This design was run with a modified .lib file in place of the original IHP SG13G2 PDK's. Gate delays, capacitances and power were changed (see the excerpt below), so these are not the results of the original IHP SG13G2. The PDK's .lef, .gds and wire RC files are unchanged.

$ cat src/rtl/irq_ctrl.sv
// irq_ctrl: prioritised interrupt controller with mask, GE and ack/EOI sequencing; define IRQ_LEVEL_TRIG_EN for level-sensitive sources
module irq_ctrl #(
  parameter int NSRC = 6,
  parameter int IDW  = 3
) (
  input  logic            clk,
  input  logic            reset,
  input  logic [NSRC-1:0] src,
  input  logic [1:0]      Addr,
  input  logic            WE,
  input  logic [31:0]     Din,
  output logic [31:0]     Dout,
  input  logic            ack,
  output logic            irq,
  output logic [IDW-1:0]  id
);
  typedef enum logic [1:0] {IDLE, REQ, SERV} state_t;
  state_t          state_q, state_d;
  logic [NSRC-1:0] pend_q, pend_d, mask_q, mask_d, req;
  logic            ge_q, ge_d, irq_q, irq_d, valid, ack_clr;
  logic            wr_ctrl, wr_pend, wr_eoi;
  logic [IDW-1:0]  id_q, id_d, win;
  assign wr_ctrl = WE && Addr == 2'd0;
  assign wr_pend = WE && Addr == 2'd1;
  assign wr_eoi  = WE && Addr == 2'd3;
  assign req     = pend_q & mask_q;
  assign valid   = ge_q && |req;
  assign mask_d  = wr_ctrl ? Din[NSRC-1:0] : mask_q;
  assign ge_d    = wr_ctrl ? Din[31] : ge_q;
  assign irq     = irq_q;
  assign id      = id_q;
  assign Dout    = Addr == 2'd0 ? {ge_q, {(31-NSRC){1'b0}}, mask_q} :
                   Addr == 2'd1 ? {{(32-NSRC){1'b0}}, pend_q} :
                   Addr == 2'd2 ? {{(32-IDW){1'b0}}, id_q} : 32'd0;
  always_comb begin
    win = '1;
    for (int i = NSRC - 1; i >= 0; i--)
      if (req[i]) win = IDW'(i);
  end
`ifdef IRQ_LEVEL_TRIG_EN
  logic unused_ok;
  assign pend_d    = src;
  assign unused_ok = ^{Din[30:NSRC], ack_clr, wr_pend};
`else
  logic [NSRC-1:0] src_q, clr;
  logic            unused_ok;
  assign clr       = (wr_pend ? Din[NSRC-1:0] : '0) | (ack_clr ? NSRC'(1) << id_q : '0);
  assign pend_d    = (pend_q & ~clr) | (src & ~src_q);
  assign unused_ok = ^Din[30:NSRC];
  always_ff @(posedge clk)
    src_q <= reset ? '0 : src;
`endif
  always_comb begin
    state_d = state_q;
    irq_d   = irq_q;
    id_d    = id_q;
    ack_clr = 1'b0;
    case (state_q)
      IDLE: if (valid) begin
        state_d = REQ;
        irq_d   = 1'b1;
        id_d    = win;
      end
      REQ: if (ack) begin
        state_d = SERV;
        irq_d   = 1'b0;
        ack_clr = 1'b1;
      end else if (!valid) begin
        state_d = IDLE;
        irq_d   = 1'b0;
        id_d    = '1;
      end else begin
        id_d    = win;
      end
      SERV: if (wr_eoi) begin
        state_d = IDLE;
        id_d    = '1;
      end
      default: begin
        state_d = IDLE;
        irq_d   = 1'b0;
        id_d    = '1;
      end
    endcase
  end
  always_ff @(posedge clk) begin
    if (reset) begin
      state_q <= IDLE;
      irq_q   <= 1'b0;
      id_q    <= '1;
      mask_q  <= '0;
      ge_q    <= 1'b0;
      pend_q  <= '0;
    end else begin
      state_q <= state_d;
      irq_q   <= irq_d;
      id_q    <= id_d;
      mask_q  <= mask_d;
      ge_q    <= ge_d;
      pend_q  <= pend_d;
    end
  end
endmodule

$ cat config.mk
export PLATFORM = ihp-sg13g2
export DESIGN_NAME = irq_ctrl
export DESIGN_NICKNAME = d
export VERILOG_FILES = /design/src/rtl/irq_ctrl.sv
export SDC_FILE = /design/constraint.sdc
export NUM_CORES = 1
export LEC_CHECK = 0
export BUFFER_PORTS_ARGS = -buffer_cell sg13g2_buf_4
export CAP_MARGIN = 10
export CORE_UTILIZATION = 34
export CTS_CLUSTER_DIAMETER = 100
export DETAILED_ROUTE_END_ITERATION = 16
export LIB_FILES = /design/modified/sg13g2_stdcell_typ_1p20V_25C.lib
export SETUP_SLACK_MARGIN = 0.3
export SLEW_MARGIN = 30
export SYNTH_ARGS = -nofsm -noshare
export SYNTH_HDL_FRONTEND = slang
export SYNTH_SLANG_ARGS = --single-unit
$ cat constraint.sdc
create_clock -name clk -period 1.8 [get_ports clk]
set_input_delay 0.18 -clock clk [delete_from_list [all_inputs] [get_ports clk]]
set_output_delay 0.18 -clock clk [all_outputs]
set_load 0.05 [all_outputs]
$ cat ihp-sg13g2_excerpts/config.mk
# Excerpt of ihp-sg13g2/config.mk
# A value set with ?= is a default, which the design's own settings replace.
export DONT_USE_CELLS += \
sg13g2_lgcp_1 \
sg13g2_sighold \
sg13g2_slgcp_1 \
sg13g2_dfrbp_2
export CORE_MARGIN ?= 17.5
export PLACE_DENSITY ?= 0.65
export MIN_ROUTING_LAYER    ?= Metal2
export MAX_ROUTING_LAYER    ?= Metal5
$ cat ihp-sg13g2_excerpts/tech.lef
# Excerpt of ihp-sg13g2/lef/sg13g2_tech.lef
LAYER Metal1
  TYPE ROUTING ;
  DIRECTION HORIZONTAL ;
  PITCH 0.42 ;
  WIDTH 0.16 ;
END Metal1
LAYER Metal2
  TYPE ROUTING ;
  DIRECTION VERTICAL ;
  PITCH 0.48 ;
  WIDTH 0.20 ;
END Metal2
LAYER Metal3
  TYPE ROUTING ;
  DIRECTION HORIZONTAL ;
  PITCH 0.42 ;
  WIDTH 0.20 ;
END Metal3
LAYER Metal4
  TYPE ROUTING ;
  DIRECTION VERTICAL ;
  PITCH 0.48 ;
  WIDTH 0.20 ;
END Metal4
LAYER Metal5
  TYPE ROUTING ;
  DIRECTION HORIZONTAL ;
  PITCH 0.42 ;
  WIDTH 0.20 ;
END Metal5
# Excerpt of ihp-sg13g2/lef/sg13g2_stdcell.lef
SITE CoreSite
  CLASS CORE ;
  SIZE 0.48 BY 3.78 ;
END CoreSite
$ cat ihp-sg13g2_excerpts/setRC.tcl
# Excerpt of ihp-sg13g2/setRC.tcl
# kohm/um and pF/um, for estimates until the routed wires are extracted.
set_layer_rc -layer Metal2 -resistance 2.53519E-03 -capacitance 1.69121E-04
set_layer_rc -layer Metal3 -resistance 1.54329E-03 -capacitance 1.82832E-04
set_layer_rc -layer Metal4 -resistance 6.31424E-04 -capacitance 1.66454E-04
set_layer_rc -layer Metal5 -resistance 6.84051E-04 -capacitance 8.57431E-05
set_wire_rc -signal -resistance 2.07259E-03 -capacitance 1.73072E-04
set_wire_rc -clock -resistance 2.48603E-03 -capacitance 1.44812E-04
$ cat ihp-sg13g2_excerpts/modified/cells.lib
/* modified .lib: these are not the original PDK's values */
/* Excerpt of the modified library that the flow read. It holds, for a selection of cell families,
   the type with the most total area after synthesis of run 1. Some cells of the worst setup path
   after layout of run 1 are included. Delay tables are given for some arcs of that path, cut to the
   rows and columns near its slews and loads. Where several tables fit an arc's edges, the slowest
   sets its delay; tables that set no delay on this path are left out. Further tables are examples,
   with their first few index points only. Other cells, attributes and tables are omitted. */
/* /design/modified/sg13g2_stdcell_typ_1p20V_25C.lib (modified) */
library (sg13g2_stdcell_typ_1p20V_25C) {
  delay_model : table_lookup;
  capacitive_load_unit (1,pf);
  leakage_power_unit : "1pW";
  time_unit : "1ns";
  voltage_unit : "1V";
  input_threshold_pct_fall : 50;
  input_threshold_pct_rise : 50;
  nom_voltage : 1.2;
  output_threshold_pct_fall : 50;
  output_threshold_pct_rise : 50;
  slew_lower_threshold_pct_fall : 20;
  slew_lower_threshold_pct_rise : 20;
  slew_upper_threshold_pct_fall : 80;
  slew_upper_threshold_pct_rise : 80;
  power_lut_template (POWER_7x7ds1) {
    variable_1 : input_transition_time;
    variable_2 : total_output_net_capacitance;
  }
  lu_table_template (TIMING_DELAY_7x7ds1) {
    variable_1 : input_net_transition;
    variable_2 : total_output_net_capacitance;
  }
  power_lut_template (passive_POWER_7x1ds1) {
    variable_1 : input_transition_time;
  }
  cell (sg13g2_a21oi_1) {
    area : 9.072;
    cell_leakage_power : 131.649;
    pin (Y) {
      direction : "output";
      function : "!((A1*A2)+B1)";
      timing () {
        related_pin : "B1";
        timing_sense : negative_unate;
        timing_type : combinational;
        when : "(A1 * !A2)";
        cell_fall (TIMING_DELAY_7x7ds1) {
          index_1 ("0.0966, 0.174");
          index_2 ("0.001, 0.0234");
          values ( \
            "0.0462509, 0.126549", \
            "0.0584245, 0.16277" \
          );
        }
      }
    }
    pin (A1) {
      direction : "input";
      capacitance : 0.00319476;
    }
    pin (A2) {
      direction : "input";
      capacitance : 0.00323246;
    }
    pin (B1) {
      direction : "input";
      capacitance : 0.00305099;
    }
  }
  cell (sg13g2_and2_1) {
    area : 9.072;
    cell_leakage_power : 235.313;
    pin (X) {
      direction : "output";
      function : "(A*B)";
      timing () {
        related_pin : "A";
        timing_sense : positive_unate;
        timing_type : combinational;
        cell_rise (TIMING_DELAY_7x7ds1) {
          index_1 ("0.0186, 0.0966, 0.174");
          index_2 ("0.001, 0.0234, 0.039");
          values ( \
            "0.0722643, 0.147239, 0.194876", \
            "0.107351, 0.183387, 0.23094", \
            "0.130376, 0.207313, 0.255112" \
          );
        }
      }
    }
    pin (A) {
      direction : "input";
      capacitance : 0.00246628;
    }
    pin (B) {
      direction : "input";
      capacitance : 0.00246004;
    }
  }
  cell (sg13g2_buf_1) {
    area : 7.2576;
    cell_leakage_power : 130.174;
    pin (X) {
      direction : "output";
      function : "A";
      internal_power () {
        related_pin : "A";
        rise_power (POWER_7x7ds1) {
          index_1 ("0.0186, 0.0966, 0.174");
          index_2 ("0.001, 0.0234");
          values ( \
            "0.0044001, 0.0047158", \
            "0.00419115, 0.00444991", \
            "0.0042204, 0.00441023" \
          );
        }
      }
    }
    pin (A) {
      direction : "input";
      capacitance : 0.00199178;
    }
  }
  cell (sg13g2_buf_8) {
    area : 23.5872;
    pin (X) {
      direction : "output";
      function : "A";
      timing () {
        related_pin : "A";
        timing_sense : positive_unate;
        timing_type : combinational;
        cell_rise (TIMING_DELAY_7x7ds1) {
          index_1 ("0.174, 0.3294, 0.6408");
          index_2 ("0.001, 0.1872, 0.312");
          values ( \
            "0.218811, 0.359374, 0.440078", \
            "0.284611, 0.433431, 0.513482", \
            "0.375335, 0.541834, 0.620584" \
          );
        }
      }
    }
    pin (A) {
      direction : "input";
      capacitance : 0.00753789;
    }
  }
  cell (sg13g2_dfrbpq_1) {
    area : 48.9888;
    cell_leakage_power : 857.667;
    pin (Q) {
      direction : "output";
      function : "IQ";
    }
    pin (CLK) {
      direction : "input";
      capacitance : 0.0026312;
      internal_power () {
        rise_power (passive_POWER_7x1ds1) {
          index_1 ("0.0186, 0.0966");
          values ( \
            "0.00574434, 0.00554346" \
          );
        }
      }
    }
    pin (D) {
      direction : "input";
      capacitance : 0.00134864;
    }
    pin (RESET_B) {
      direction : "input";
      capacitance : 0.00483233;
    }
    ff (IQ,IQN) {
      clear : "RESET_B'";
      clocked_on : "CLK";
      next_state : "D";
    }
  }
  cell (sg13g2_dfrbpq_2) {
    area : 50.8032;
    pin (Q) {
      direction : "output";
      function : "IQ";
      timing () {
        related_pin : "CLK";
        timing_sense : non_unate;
        timing_type : rising_edge;
        cell_rise (TIMING_DELAY_7x7ds1) {
          index_1 ("0.0186, 0.0966");
          index_2 ("0.001, 0.0468");
          values ( \
            "0.309836, 0.442603", \
            "0.379302, 0.512052" \
          );
        }
      }
    }
    pin (CLK) {
      direction : "input";
      capacitance : 0.00264011;
    }
    pin (D) {
      direction : "input";
      capacitance : 0.00135212;
    }
    pin (RESET_B) {
      direction : "input";
      capacitance : 0.00487418;
    }
    ff (IQ,IQN) {
      clear : "RESET_B'";
      clocked_on : "CLK";
      next_state : "D";
    }
  }
  cell (sg13g2_inv_1) {
    area : 5.4432;
    cell_leakage_power : 82.5342;
    pin (Y) {
      direction : "output";
      function : "!(A)";
      timing () {
        related_pin : "A";
        timing_sense : negative_unate;
        timing_type : combinational;
        cell_rise (TIMING_DELAY_7x7ds1) {
          index_1 ("0.0186, 0.0966, 0.174");
          index_2 ("0.001, 0.0234");
          values ( \
            "0.03496, 0.144325", \
            "0.0677168, 0.216544", \
            "0.0840808, 0.273751" \
          );
        }
      }
    }
    pin (A) {
      direction : "input";
      capacitance : 0.00324022;
    }
  }
  cell (sg13g2_mux2_1) {
    area : 18.144;
    cell_leakage_power : 507.458;
    pin (X) {
      direction : "output";
      function : "(!S*A0)+(S*A1)";
      timing () {
        related_pin : "A0";
        timing_sense : positive_unate;
        timing_type : combinational;
        cell_rise (TIMING_DELAY_7x7ds1) {
          index_1 ("0.0186, 0.0966");
          index_2 ("0.001, 0.0234");
          values ( \
            "0.100314, 0.189982", \
            "0.145406, 0.235497" \
          );
        }
      }
    }
    pin (A0) {
      direction : "input";
      capacitance : 0.00316983;
    }
    pin (A1) {
      direction : "input";
      capacitance : 0.00328846;
    }
    pin (S) {
      direction : "input";
      capacitance : 0.00575735;
    }
  }
  cell (sg13g2_nand2_1) {
    area : 7.2576;
    cell_leakage_power : 132.43;
    pin (Y) {
      direction : "output";
      function : "!(A*B)";
      timing () {
        related_pin : "A";
        timing_sense : negative_unate;
        timing_type : combinational;
        cell_rise (TIMING_DELAY_7x7ds1) {
          index_1 ("0.0186, 0.0966, 0.174");
          index_2 ("0.001, 0.0234, 0.039");
          values ( \
            "0.0395293, 0.151137, 0.226367", \
            "0.0760477, 0.225353, 0.303266", \
            "0.094272, 0.284156, 0.371375" \
          );
        }
      }
      internal_power () {
        related_pin : "B";
        rise_power (POWER_7x7ds1) {
          index_1 ("0.0186, 0.0966, 0.174");
          index_2 ("0.001, 0.0234, 0.039");
          values ( \
            "0.00172634, 0.00185691, 0.00183506", \
            "0.00159133, 0.00173643, 0.00174103", \
            "0.00169429, 0.00168186, 0.0017147" \
          );
        }
      }
    }
    pin (A) {
      direction : "input";
      capacitance : 0.00349198;
    }
    pin (B) {
      direction : "input";
      capacitance : 0.00360353;
    }
  }
  cell (sg13g2_nor2b_1) {
    area : 9.072;
    cell_leakage_power : 153.704;
    pin (Y) {
      direction : "output";
      function : "!(A+!B_N)";
      timing () {
        related_pin : "B_N";
        timing_sense : positive_unate;
        timing_type : combinational;
        cell_rise (TIMING_DELAY_7x7ds1) {
          index_1 ("0.0186, 0.0966, 0.174");
          index_2 ("0.001, 0.0234, 0.039");
          values ( \
            "0.0819553, 0.231647, 0.334013", \
            "0.120189, 0.270163, 0.372844", \
            "0.144767, 0.294948, 0.397591" \
          );
        }
      }
    }
    pin (A) {
      direction : "input";
      capacitance : 0.00356665;
    }
    pin (B_N) {
      direction : "input";
      capacitance : 0.00276443;
    }
  }
  cell (sg13g2_o21ai_1) {
    area : 9.072;
    cell_leakage_power : 254.546;
    pin (Y) {
      direction : "output";
      function : "!((A1+A2)*B1)";
      timing () {
        related_pin : "A2";
        timing_sense : negative_unate;
        timing_type : combinational;
        cell_rise (TIMING_DELAY_7x7ds1) {
          index_1 ("0.0186, 0.0966");
          index_2 ("0.001, 0.0234, 0.039");
          values ( \
            "0.0947438, 0.35051, 0.524452", \
            "0.142394, 0.408227, 0.58274" \
          );
        }
      }
    }
    pin (A1) {
      direction : "input";
      capacitance : 0.00286582;
    }
    pin (A2) {
      direction : "input";
      capacitance : 0.00283951;
    }
    pin (B1) {
      direction : "input";
      capacitance : 0.00272819;
    }
  }
  cell (sg13g2_or4_1) {
    area : 14.5152;
    cell_leakage_power : 157.618;
    pin (X) {
      direction : "output";
      function : "(A+B+C+D)";
      timing () {
        related_pin : "A";
        timing_sense : positive_unate;
        timing_type : combinational;
        cell_rise (TIMING_DELAY_7x7ds1) {
          index_1 ("0.0186, 0.0966");
          index_2 ("0.001, 0.0234, 0.039");
          values ( \
            "0.120914, 0.245572, 0.324663", \
            "0.198028, 0.322411, 0.401529" \
          );
        }
      }
    }
    pin (A) {
      direction : "input";
      capacitance : 0.0031313;
    }
    pin (B) {
      direction : "input";
      capacitance : 0.00302155;
    }
    pin (C) {
      direction : "input";
      capacitance : 0.00298191;
    }
    pin (D) {
      direction : "input";
      capacitance : 0.00288257;
    }
  }
  cell (sg13g2_tiehi) {
    area : 7.2576;
    cell_leakage_power : 88.8411;
    pin (L_HI) {
      direction : "output";
      function : "1";
    }
  }
}
# results with the modified .lib
# == The excerpt's cells in the synthesized netlist of run 1 ==
# synth_cell_usage
cell,count,area_um2
dfrbpq_1,25,1224.7
nand2_1,35,254.0
buf_1,28,203.2
a21oi_1,16,145.2
nor2b_1,13,117.9
o21ai_1,8,72.6
and2_1,4,36.3
mux2_1,2,36.3
inv_1,6,32.7
or4_1,2,29.0
tiehi,1,7.3
other types (17),49,489.7
total,189,2648.8

# == Cell delays on the worst setup path of the routed design of run 1 ==
# With extracted wires. A load is pins plus wire; the timer also models wire resistance, so a delay can differ from the table's value at that load.
# layout_path_start
path_type,register to output
launch_clock_arrival_ns,0.3908
# layout_path_arcs
cell,pins,edges,input_wire_delay_ns,in_slew_ns,fanout,load_cap_pF,cell_delay_ns,t_out_ns
dfrbpq_2,CLK->Q,rise->rise,0.0000,0.0817,4,0.0190,0.4181,0.8089
nor2b_1,B_N->Y,rise->rise,0.0003,0.0944,1,0.0043,0.1414,0.9506
a21oi_1,B1->Y,rise->fall,0.0000,0.1007,1,0.0035,0.0561,1.0067
o21ai_1,A2->Y,fall->rise,0.0000,0.0821,1,0.0111,0.2530,1.2596
buf_8,A->X,rise->rise,0.0001,0.2346,1,0.0518,0.2835,1.5432
# layout_capture
arrival_time_ns,1.5438
required_time_ns,1.6200
path_slack_ns,0.0762

# results with the modified .lib
==> flow_summary.ini, run 1 <==
[status]
status = completed

[clocking]
clockBufferDepth = 2
tritoncts = built
cts_root_buf = buf_4
clkTransAtPathRegs_ns = 0.10
cts-htree-levels = 2
numCtsBuffers = 5
clk_latency_ns = 0.41
cts_sinks = 25

[yosys]
synthDistinctLibCells = 28
avgSynthCellArea_um2 = 14.0
synthXorXnorAreaFrac_pct = 0
synthMuxAreaShare_pct = 1.37
synth_seq_area_share_pct = 46.2
synth_area_leaders = dfrbpq_1 (46%), nand2_1 (9.6%), buf_1 (7.7%)
ys_warn_count = 1
ys_ff_latch = 25
synth.cell_area_mm2 = 0.00265
yosys.area_share.simple_pct = 28.4
synth_comb_area_leader = simple AND/OR/NAND/NOR gates
netlist_instances = 189
synth_top_area_share_pct = 46.2
synth_top_area_cell = dfrbpq_1
synth_compound_area_share_pct = 13.4

[detailed_routing]
drt_first_pass_iters = 4
finalWirelength_um = 6250
drt_iter0_markers = 60
vias = 1403
drc = 0
wl_per_cell_um = 21.6
via_per_inst = 4.85
ant_nets = 0

[layout]
diodes = 0
fillers = 428
stdcell_area_mm2 = 0.00394
layout_common_cells = nand2_1 (29), buf_1 (26), tielo (25), buf_4 (25), tiehi (25)
multiInputGateArea_mm2 = 0.00122
layout.nets = 332
final_common_cell = nand2_1
drive_gt1_share_pct = 29.1
regArea_mm2 = 0.00125
fin_cells = 289
area_delta_synth_final_pct = 48.8

[die]
start_util_pct = 36.3
ios = 80
rows = 22
core_mm2 = 0.00730
die_area_mm2 = 0.0152
die_h_um = 123
well_tap_count = 0
die_w_um = 123

[sta]
finalHoldViolCount = 0
setup_violations = 0
tightest_slew_ns = 0.452
period_needed_ns = 1.72
finalCritPeriodShare_pct = 95.8
slew_headroom_pct = 82.0
fmax_mhz = 580
fin_skew_ns = 0.0168
rsz0062_at_grt = true
slew_viol_final = 0
drv_fanout = 0

[critical_path]
endpoint_kind = output pin
r2r_end = id[2]
crit_path_end = Dout[0]
crit_fanout = 4
critPathArrivalTime_ns = 1.54
cp-start-kind = flip-flop
crit_type = reg2out
reg2reg_depth = 5
crit_path_start = mask_q[0]
worstPathRequired_ns = 1.62
regToRegStartpoint = state_q[0]
r2r_slack_ns = 0.10

[power]
powerDensity_mw_per_mm2 = 209
leakagePower_nw = 352
ir_worst_vdd_uv = 2440

[place]
numPortBuffers = 29
dp_hpwl_um = 4450
gp_congestion = 0.493
placed_cell_area_mm2 = 0.00329
placedCellCount = 249

[worst_hold_path]
hp-start = reset
hp-class = in2reg
hold_depth = 2

[global_route]
grt_start_max_net_pins = 9
grt_pass1_wl_um = 9240
grt_use_total_pct = 5.53
grt_pass1_vias = 1422
grt_overflow_total = 0
antenna_found_initial = 0

[run]
max_cap_viol_count = 0
worst max-delay path: stages (launching register included):
cell and delay (ns):
dfrbpq_2 0.42, nor2b_1 0.14, a21oi_1 0.06, o21ai_1 0.25, buf_8 0.28
kinds of logic (layout without fill, tap and decap cells):
kind of cell,after synthesis,count (layout)
buffers and inverters,37,89
DFF,25,25
and+or+nand+nor,88,88
muxes,2,2
other,2,50
AOI/OAI and AO/OA,35,35
area by class of cell:
cell class,instances,area share [%]
Clock buffer,8,2.53
Inverter,7,1.15
Multi-Input combinational cell,125,31.0
Sequential cell,25,31.8
Tie cell,50,9.20
Timing Repair Buffer,74,24.3
power by group:
| group | switching (mW) | internal, mW |
|---|---|---|
| registers | 0.0101 | 0.396 |
| clock network | 0.124 | 0.103 |
| logic | 0.129 | 0.0620 |
flip-flops by register name (all words and copies together) (netlist names):
| name | flops |
|---|---|
| ge_q | 1 |
| id | 3 |
| irq | 1 |
| mask_q | 6 |
| pend_q | 6 |
| src_q | 6 |
| state_q | 2 |
how the worst min path moves through the flow:
stage | end | slack (ns)
2_1_floorplan | src_q[5] | 0.32
3_3_place_gp | src_q[5] | 0.45
3_5_place_dp | src_q[1] | 0.45
4_1_cts | src_q[0] | 0.0006
5_1_grt | mask_q[2] | 0.002
6_report | mask_q[2] | 0.02
cell usage after synthesis:
master and n:
nand2_1 35, buf_1 28, dfrbpq_1 25, a21oi_1 16, nand2b_1 14, nor2b_1 13, o21ai_1 8, inv_1 6
nor2_1 6, a22oi_1 5, a221oi_1 4, and2_1 4, nand3_1 3, a21o_1 2, and3_1 2, mux2_1 2
nor3_1 2, nor4_1 2, or2_1 2, or4_1 2, and2_2 1, buf_2 1, buf_4 1, inv_2 1
nand4_1 1, or2_2 1, tiehi 1, tielo 1
through the flow:
stage	utilization [%]	power, mW	setup TNS [ns]	hold WS, ns	setup WS (ns)
final	54.0	0.824	0	0.0193	0.0762
after CTS	50.5	0.815	0	0.000598	0.0306
after global placement	45.1	0.568	0	0.449	0.0796
after detailed placement	45.1	0.569	0	0.451	0.0977
after global routing	54.0	0.871	-0.106	0.00248	-0.0526
after floorplan	-	0.531	0	0.324	0.244
what timing repair did:
item                       in CTS  in global routing
setup buffers                  16                  9
pin swaps                       6                 10
resized for setup              32                 19
hold buffers                    2                  5
hold endpoints to repair        2                  5
setup endpoints to repair      19                 21
routing by layer:
| layer | GRT usage (%) | wire length, um | up-vias |
|---|---|---|---|
| Metal1 | - | - | 778 |
| Metal2 | 13.9 | 3560 | 591 |
| Metal3 | 8.86 | 2510 | 34 |
| Metal4 | 0 | 182 | 0 |
| Metal5 | 0 | 0 | - |
Note: power is estimated with default switching activity, not from simulation.
==> run 2: changes to the inputs <==
--- a/config.mk
+++ b/config.mk
@@ -7,12 +7,13 @@
 export LEC_CHECK = 0
 export BUFFER_PORTS_ARGS = -buffer_cell sg13g2_buf_4
 export CAP_MARGIN = 10
-export CORE_UTILIZATION = 34
-export CTS_CLUSTER_DIAMETER = 100
+export CORE_UTILIZATION = 48
+export CTS_CLUSTER_DIAMETER = 120
 export DETAILED_ROUTE_END_ITERATION = 16
 export LIB_FILES = /design/modified/sg13g2_stdcell_typ_1p20V_25C.lib
+export PLACE_DENSITY = 0.82
 export SETUP_SLACK_MARGIN = 0.3
-export SLEW_MARGIN = 30
+export SLEW_MARGIN = 20
 export SYNTH_ARGS = -nofsm -noshare
 export SYNTH_HDL_FRONTEND = slang
 export SYNTH_SLANG_ARGS = --single-unit
# results with the modified .lib
==> run 2 against run 1 <==
Net effect: global-route usage grew 1.3 points; die area decreased by 21%; sequential cell count stayed put; combinational power fell by 3%; non-clock buffer count fell by 10; first-iteration DRC count grew 67%; cell count is 3.5% lower.
==> flow_summary.ini, run 2 (same netlist as run 1, synthesis figures left out) <==
[clocking]
tritoncts = built
numCtsBuffers = 5
clockBufferDepth = 2
cts_sinks = 25
cts_root_buf = buf_4
cts-htree-levels = 2
clk_latency_ns = 0.38
clkTransAtPathRegs_ns = 0.09
hold_buffers = 0

[worst_hold_path]
hp-class = in2reg
hp-start = src[1]

[layout]
fin_util_pct = 69.3
diodes = 0
drive_gt1_share_pct = 24.7
area_delta_synth_final_pct = 38.8
layout.nets = 322
layout_common_cells = nand2_1 (31), buf_4 (28), tielo (25), tiehi (25), buf_1 (25)
stdcell_area_mm2 = 0.00368
fillers = 279
fin_cells = 279
final_common_cell = nand2_1
reg_top3 = mask_q: 6 flops, pend_q: 6 flops, src_q: 6 flops

[global_route]
grt_pass1_wl_um = 9050
grt_start_max_net_pins = 9
grt_overflow_total = 0
grt_pass1_vias = 1438
grt_use_total_pct = 6.85
antenna_found_initial = 0

[detailed_routing]
ant_nets = 0
vias = 1447
wl_per_cell_um = 20.7
via_per_inst = 5.19
drc = 0
finalWirelength_um = 5780
drt_iter0_markers = 100
drt_first_pass_iters = 4

[power]
p_sw_share_pct = 31.2
seq_power_share_pct = 50.2
power.switching_mw = 0.251
combPwrFrac_pct = 23.0
pwr-share-clk_pct = 26.8
leakagePower_nw = 180
ir_worst_vdd_uv = 3740
powerDensity_mw_per_mm2 = 219
intPower_mw = 0.552

[sta]
period_needed_ns = 1.67
finalCritPeriodShare_pct = 92.9
drv_fanout = 0
slew_viol_final = 0
fmax_mhz = 598
slew_headroom_pct = 82.6
setup_violations = 0
fin_hold_ws_ns = 0.0429
finalHoldViolCount = 0
tightest_slew_ns = 0.435
fin_skew_ns = 0.00977
rsz0062_at_grt = true

[die]
die_area_mm2 = 0.0119
rows = 19
ios = 80
start_util_pct = 49.9
core_mm2 = 0.00531
die_w_um = 109
die_h_um = 109
well_tap_count = 0

[critical_path]
critPathArrivalTime_ns = 1.49
regToRegStartpoint = mask_q[4]
crit_path_start = mask_q[0]
crit_fanout = 3
crit_type = reg2out
worstPathRequired_ns = 1.62
endpoint_kind = output pin
cp-start-kind = flip-flop

[place]
placedCellCount = 248
numPortBuffers = 29
dp_hpwl_um = 4480
gp_congestion = 0.498
placed_cell_area_mm2 = 0.00329

[run]
max_cap_viol_count = 0

[status]
status = completed
-- run 2: worst paths after layout --
| path | cells after the start | slack (ns) | end |
|---|---|---|---|
| min | 2 | 0.04 | src_q[1] |
| max reg2reg | 5 | 0.13 | id[2] |
| min reg2reg | 2 | 0.54 | pend_q[5] |
| max | 4 | 0.13 | Dout[0] |
-- run 2: timing repair --
action / 4_1_cts / 5_1_grt
endpoints found under the setup margin: 16 / 18
pin swaps: 9 / 3
setup buffers: 21 / 2
gates resized for setup: 18 / 11
endpoints found under the hold margin: 0 / 0
cloned: 0 / 0
-- run 2: power by group through the flow --
| stage | Clock, mW | Sequential (mW) | Combinational, mW |
|---|---|---|---|
| after detailed placement | 0 | 0.411 | 0.159 |
| after floorplan | 0 | 0.413 | 0.118 |
| final | 0.216 | 0.403 | 0.185 |
| after global placement | 0 | 0.411 | 0.157 |
| after global routing | 0.249 | 0.403 | 0.200 |
| after CTS | 0.224 | 0.402 | 0.175 |
-- run 2: final cells by class --
| class | instances | area, um^2 | area share (%) |
|---|---|---|---|
| tie | 50 | 363 | 9.87 |
| timing repair buffer | 64 | 748 | 20.3 |
| multi-input combinational | 125 | 1180 | 32.2 |
| clock buffer | 8 | 99.8 | 2.71 |
| inverter | 7 | 41.7 | 1.13 |
| sequential | 25 | 1240 | 33.8 |
-- run 2: critical path, stage by stage (launching register included) --
cell,delay [ns]
dfrbpq_2,0.41
nor2b_1,0.13
a21oi_1,0.05
o21ai_1,0.24
buf_8,0.28
-- run 2: per-stage QoR --
step / setup slack [ns] / total power [mW] / TNS [ns]
6_report: 0.127 / 0.804 / 0
4_1_cts: 0.117 / 0.802 / 0
3_3_place_gp: 0.132 / 0.568 / 0
3_5_place_dp: 0.0850 / 0.570 / 0
2_1_floorplan: 0.244 / 0.531 / 0
5_1_grt: -0.00744 / 0.853 / -0.0151
-- run 2: per-layer routing --
| layer | global-route usage, % | routed length [um] | up-vias |
|---|---|---|---|
| Metal5 | 0 | 17 | - |
| Metal2 | 17.8 | 2920 | 626 |
| Metal4 | 0.121 | 349 | 2 |
| Metal1 | - | - | 758 |
| Metal3 | 10.5 | 2490 | 61 |
==> run 3: changes to the inputs <==
--- a/config.mk
+++ b/config.mk
@@ -5,12 +5,14 @@
 export SDC_FILE = /design/constraint.sdc
 export NUM_CORES = 1
 export LEC_CHECK = 0
+export ABC_AREA = 1
 export BUFFER_PORTS_ARGS = -buffer_cell sg13g2_buf_4
 export CAP_MARGIN = 10
 export CORE_UTILIZATION = 48
 export CTS_CLUSTER_DIAMETER = 120
 export DETAILED_ROUTE_END_ITERATION = 16
 export LIB_FILES = /design/modified/sg13g2_stdcell_typ_1p20V_25C.lib
+export MAX_ROUTING_LAYER = Metal4
 export PLACE_DENSITY = 0.82
 export SETUP_SLACK_MARGIN = 0.3
 export SLEW_MARGIN = 20
# results with the modified .lib
==> run 3 against run 2 <==
Net effect: sequential power increased by 4%; sequential share of layout area decreased by 0.84 points; non-clock buffer count is 8 lower; critical path depth rose by 7; worst hold slack lost 0.017 ns.
==> flow_summary.ini, run 3 <==
[sta]
rsz0062_at_grt = true
fmax_mhz = 570
fin_skew_ns = 0.0110
finalHoldViolCount = 0
period_needed_ns = 1.75
slew_headroom_pct = 87.4
drv_fanout = 0
fin_hold_ws_ns = 0.0259
tightest_slew_ns = 0.317
slew_viol_final = 0
finalCritPeriodShare_pct = 97.5
setup_violations = 0
setup_tns_ns = 0

[clocking]
clkTransAtPathRegs_ns = 0.09
numCtsBuffers = 5
clk_latency_ns = 0.40
cts-htree-levels = 2
cts_root_buf = buf_4
tritoncts = built
clockBufferDepth = 2
cts_sinks = 25

[yosys]
netlist_instances = 205
yosys.area_share.simple_pct = 24.3
synth_top_area_cell = dfrbpq_1
ys_warn_count = 1
synthDistinctLibCells = 23
synth_area_leaders = dfrbpq_1 (45%), inv_1 (7.8%), buf_1 (7.0%)
ys_ff_latch = 25
yosysMostFrequentCell = inv_1
synth_comb_area_leader = simple AND/OR/NAND/NOR gates
synthTopCellsByCount = inv_1 (39), buf_1 (26), dfrbpq_1 (25)
synth_seq_area_share_pct = 45.2
ys.flop_type = dfrbpq_1
synthMuxAreaShare_pct = 0
synthXorXnorAreaFrac_pct = 0
avgSynthCellArea_um2 = 13.2
synth_top_area_share_pct = 45.2
synth_compound_area_share_pct = 13.1
synth.cell_area_mm2 = 0.00271

[die]
ios = 80
die_w_um = 110
die_area_mm2 = 0.0121
rows = 19
start_util_pct = 50.7
well_tap_count = 0
core_mm2 = 0.00534
die_h_um = 110

[place]
dp_hpwl_um = 4360
placed_cell_area_mm2 = 0.00332
numPortBuffers = 29
gp_congestion = 0.584
placedCellCount = 260

[critical_path]
slowest_delay_ns = 0.39
crit_path_start = pend_q[0]
crit_top_cell = nor2b_2
r2r_end = id[2]
cp-start-kind = flip-flop
path_buf_inv = 2
crit_type = reg2reg
critPathTopFamily = simple AND/OR/NAND/NOR gates
reg2reg_depth = 11
slowest_stage = dfrbpq_2
worstPathRequired_ns = 1.96
cp_cell_sequence = buf_1 > a22oi_1 > and2_2 > a21oi_2 > nor2b_2 > nor2b_2 > nor2b_2 > nor2b_2 > nor2b_1 > inv_1 > nand2_1
crit_fanout = 7
endpoint_kind = flip-flop
regToRegStartpoint = pend_q[0]
r2r_slack_ns = 0.05
critPathArrivalTime_ns = 1.92

[layout]
area_delta_synth_final_pct = 40.8
drive_gt1_share_pct = 31.4
fin_cells = 290
layout_common_cells = inv_1 (35), tielo (25), buf_4 (25), tiehi (25), buf_1 (20)
stdcell_area_mm2 = 0.00381
reg_top3 = mask_q: 6 flops, pend_q: 6 flops, src_q: 6 flops
layout.nets = 333
diodes = 0
final_common_cell = inv_1

[power]
totalPowerFinal_mw = 0.872
powerDensity_mw_per_mm2 = 229
leakagePower_nw = 176
ir_worst_vdd_uv = 3230

[global_route]
grt_use_total_pct = 9.47
grt_start_max_net_pins = 9
grt_pass1_wl_um = 9110
grt_overflow_total = 0
antenna_found_initial = 0
grt_pass1_vias = 1443

[detailed_routing]
finalWirelength_um = 6160
via_per_inst = 4.97
ant_nets = 0
vias = 1442
drt_iter0_markers = 94
drc = 0
wl_per_cell_um = 21.2
drt_first_pass_iters = 4

[worst_hold_path]
hold_depth = 2
hp-start = src[5]
holdPathEnd = src_q[5]
hp-class = in2reg

[run]
max_cap_viol_count = 0

[status]
status = completed
[run 3: cell types whose count changed in the layout (fill, tap and decap cells not counted), sizes merged, moves of 3 or more]
cell	previous run	this run
a21oi	16	12
a22oi	5	13
buf	72	63
inv	7	44
nand2	35	13
nand2b	14	1
nand3	3	7
nor2	6	24
nor3	2	12
o21ai	8	0
or2	3	0
[run 3: how the worst max path moves through the flow]
stage / end / depth (start not counted)
4_1_cts: Dout[0] / 4
3_3_place_gp: pend_q[0] / 6
5_1_grt: id[2] / 11
6_report: id[2] / 11
2_1_floorplan: Dout[2] / 2
3_5_place_dp: pend_q[4] / 6
[run 3: area by class of cell]
type / count / area [um^2]
multi-input combinational: 107 / 1060
clock buffer: 8 / 99.8
sequential: 25 / 1260
inverter: 44 / 270
timing repair buffer: 56 / 762
tie: 50 / 363
fill: 256 / 1530
[run 3: routing by layer]
| metal | part of all wire [%] | track usage [%] | vias to the layer above | wire [um] |
|---|---|---|---|---|
| Metal5 | 0 | - | - | 0 |
| Metal4 | 6.4 | 0.159 | 0 | 394 |
| Metal2 | 55 | 18.4 | 610 | 3400 |
| Metal1 | - | - | 767 | - |
| Metal3 | 38 | 9.79 | 65 | 2370 |
[run 3: cells by family after synthesis]
kind of cell    after synthesis
flops                        25
buf+inv                      71
simple gates                 76
other cells                   2
compound gates               31
[run 3: report_power, final]
part           internal (mW)  switching (mW)
combinational         0.0648           0.160
clock                  0.103           0.123
sequential             0.403          0.0179
[run 3: repair_timing]
| action | CTS | global route |
|---|---|---|
| pin swaps | 4 | 7 |
| setup buffers | 12 | 9 |
| gates resized for setup | 20 | 26 |
| hold buffers | 0 | 1 |
| hold endpoints to repair | 0 | 1 |
| endpoints found under the setup margin | 16 | 21 |
[run 3: through the flow]
step                      utilization (%)  setup slack, ns
after floorplan                         -            0.326
after global placement               62.1            0.175
after detailed placement             62.1           0.0944
after CTS                            67.2            0.111
after global routing                 71.3          -0.0846
final                                71.3           0.0450
[run 3: worst reg2reg max path: stages (launching register included)]
cell      delay [ns]
dfrbpq_2        0.39
buf_1           0.15
a22oi_1         0.10
and2_2          0.15
a21oi_2         0.11
nor2b_2         0.06
nor2b_2         0.07
nor2b_2         0.06
nor2b_2         0.16
nor2b_1         0.10
inv_1           0.08
nand2_1         0.10
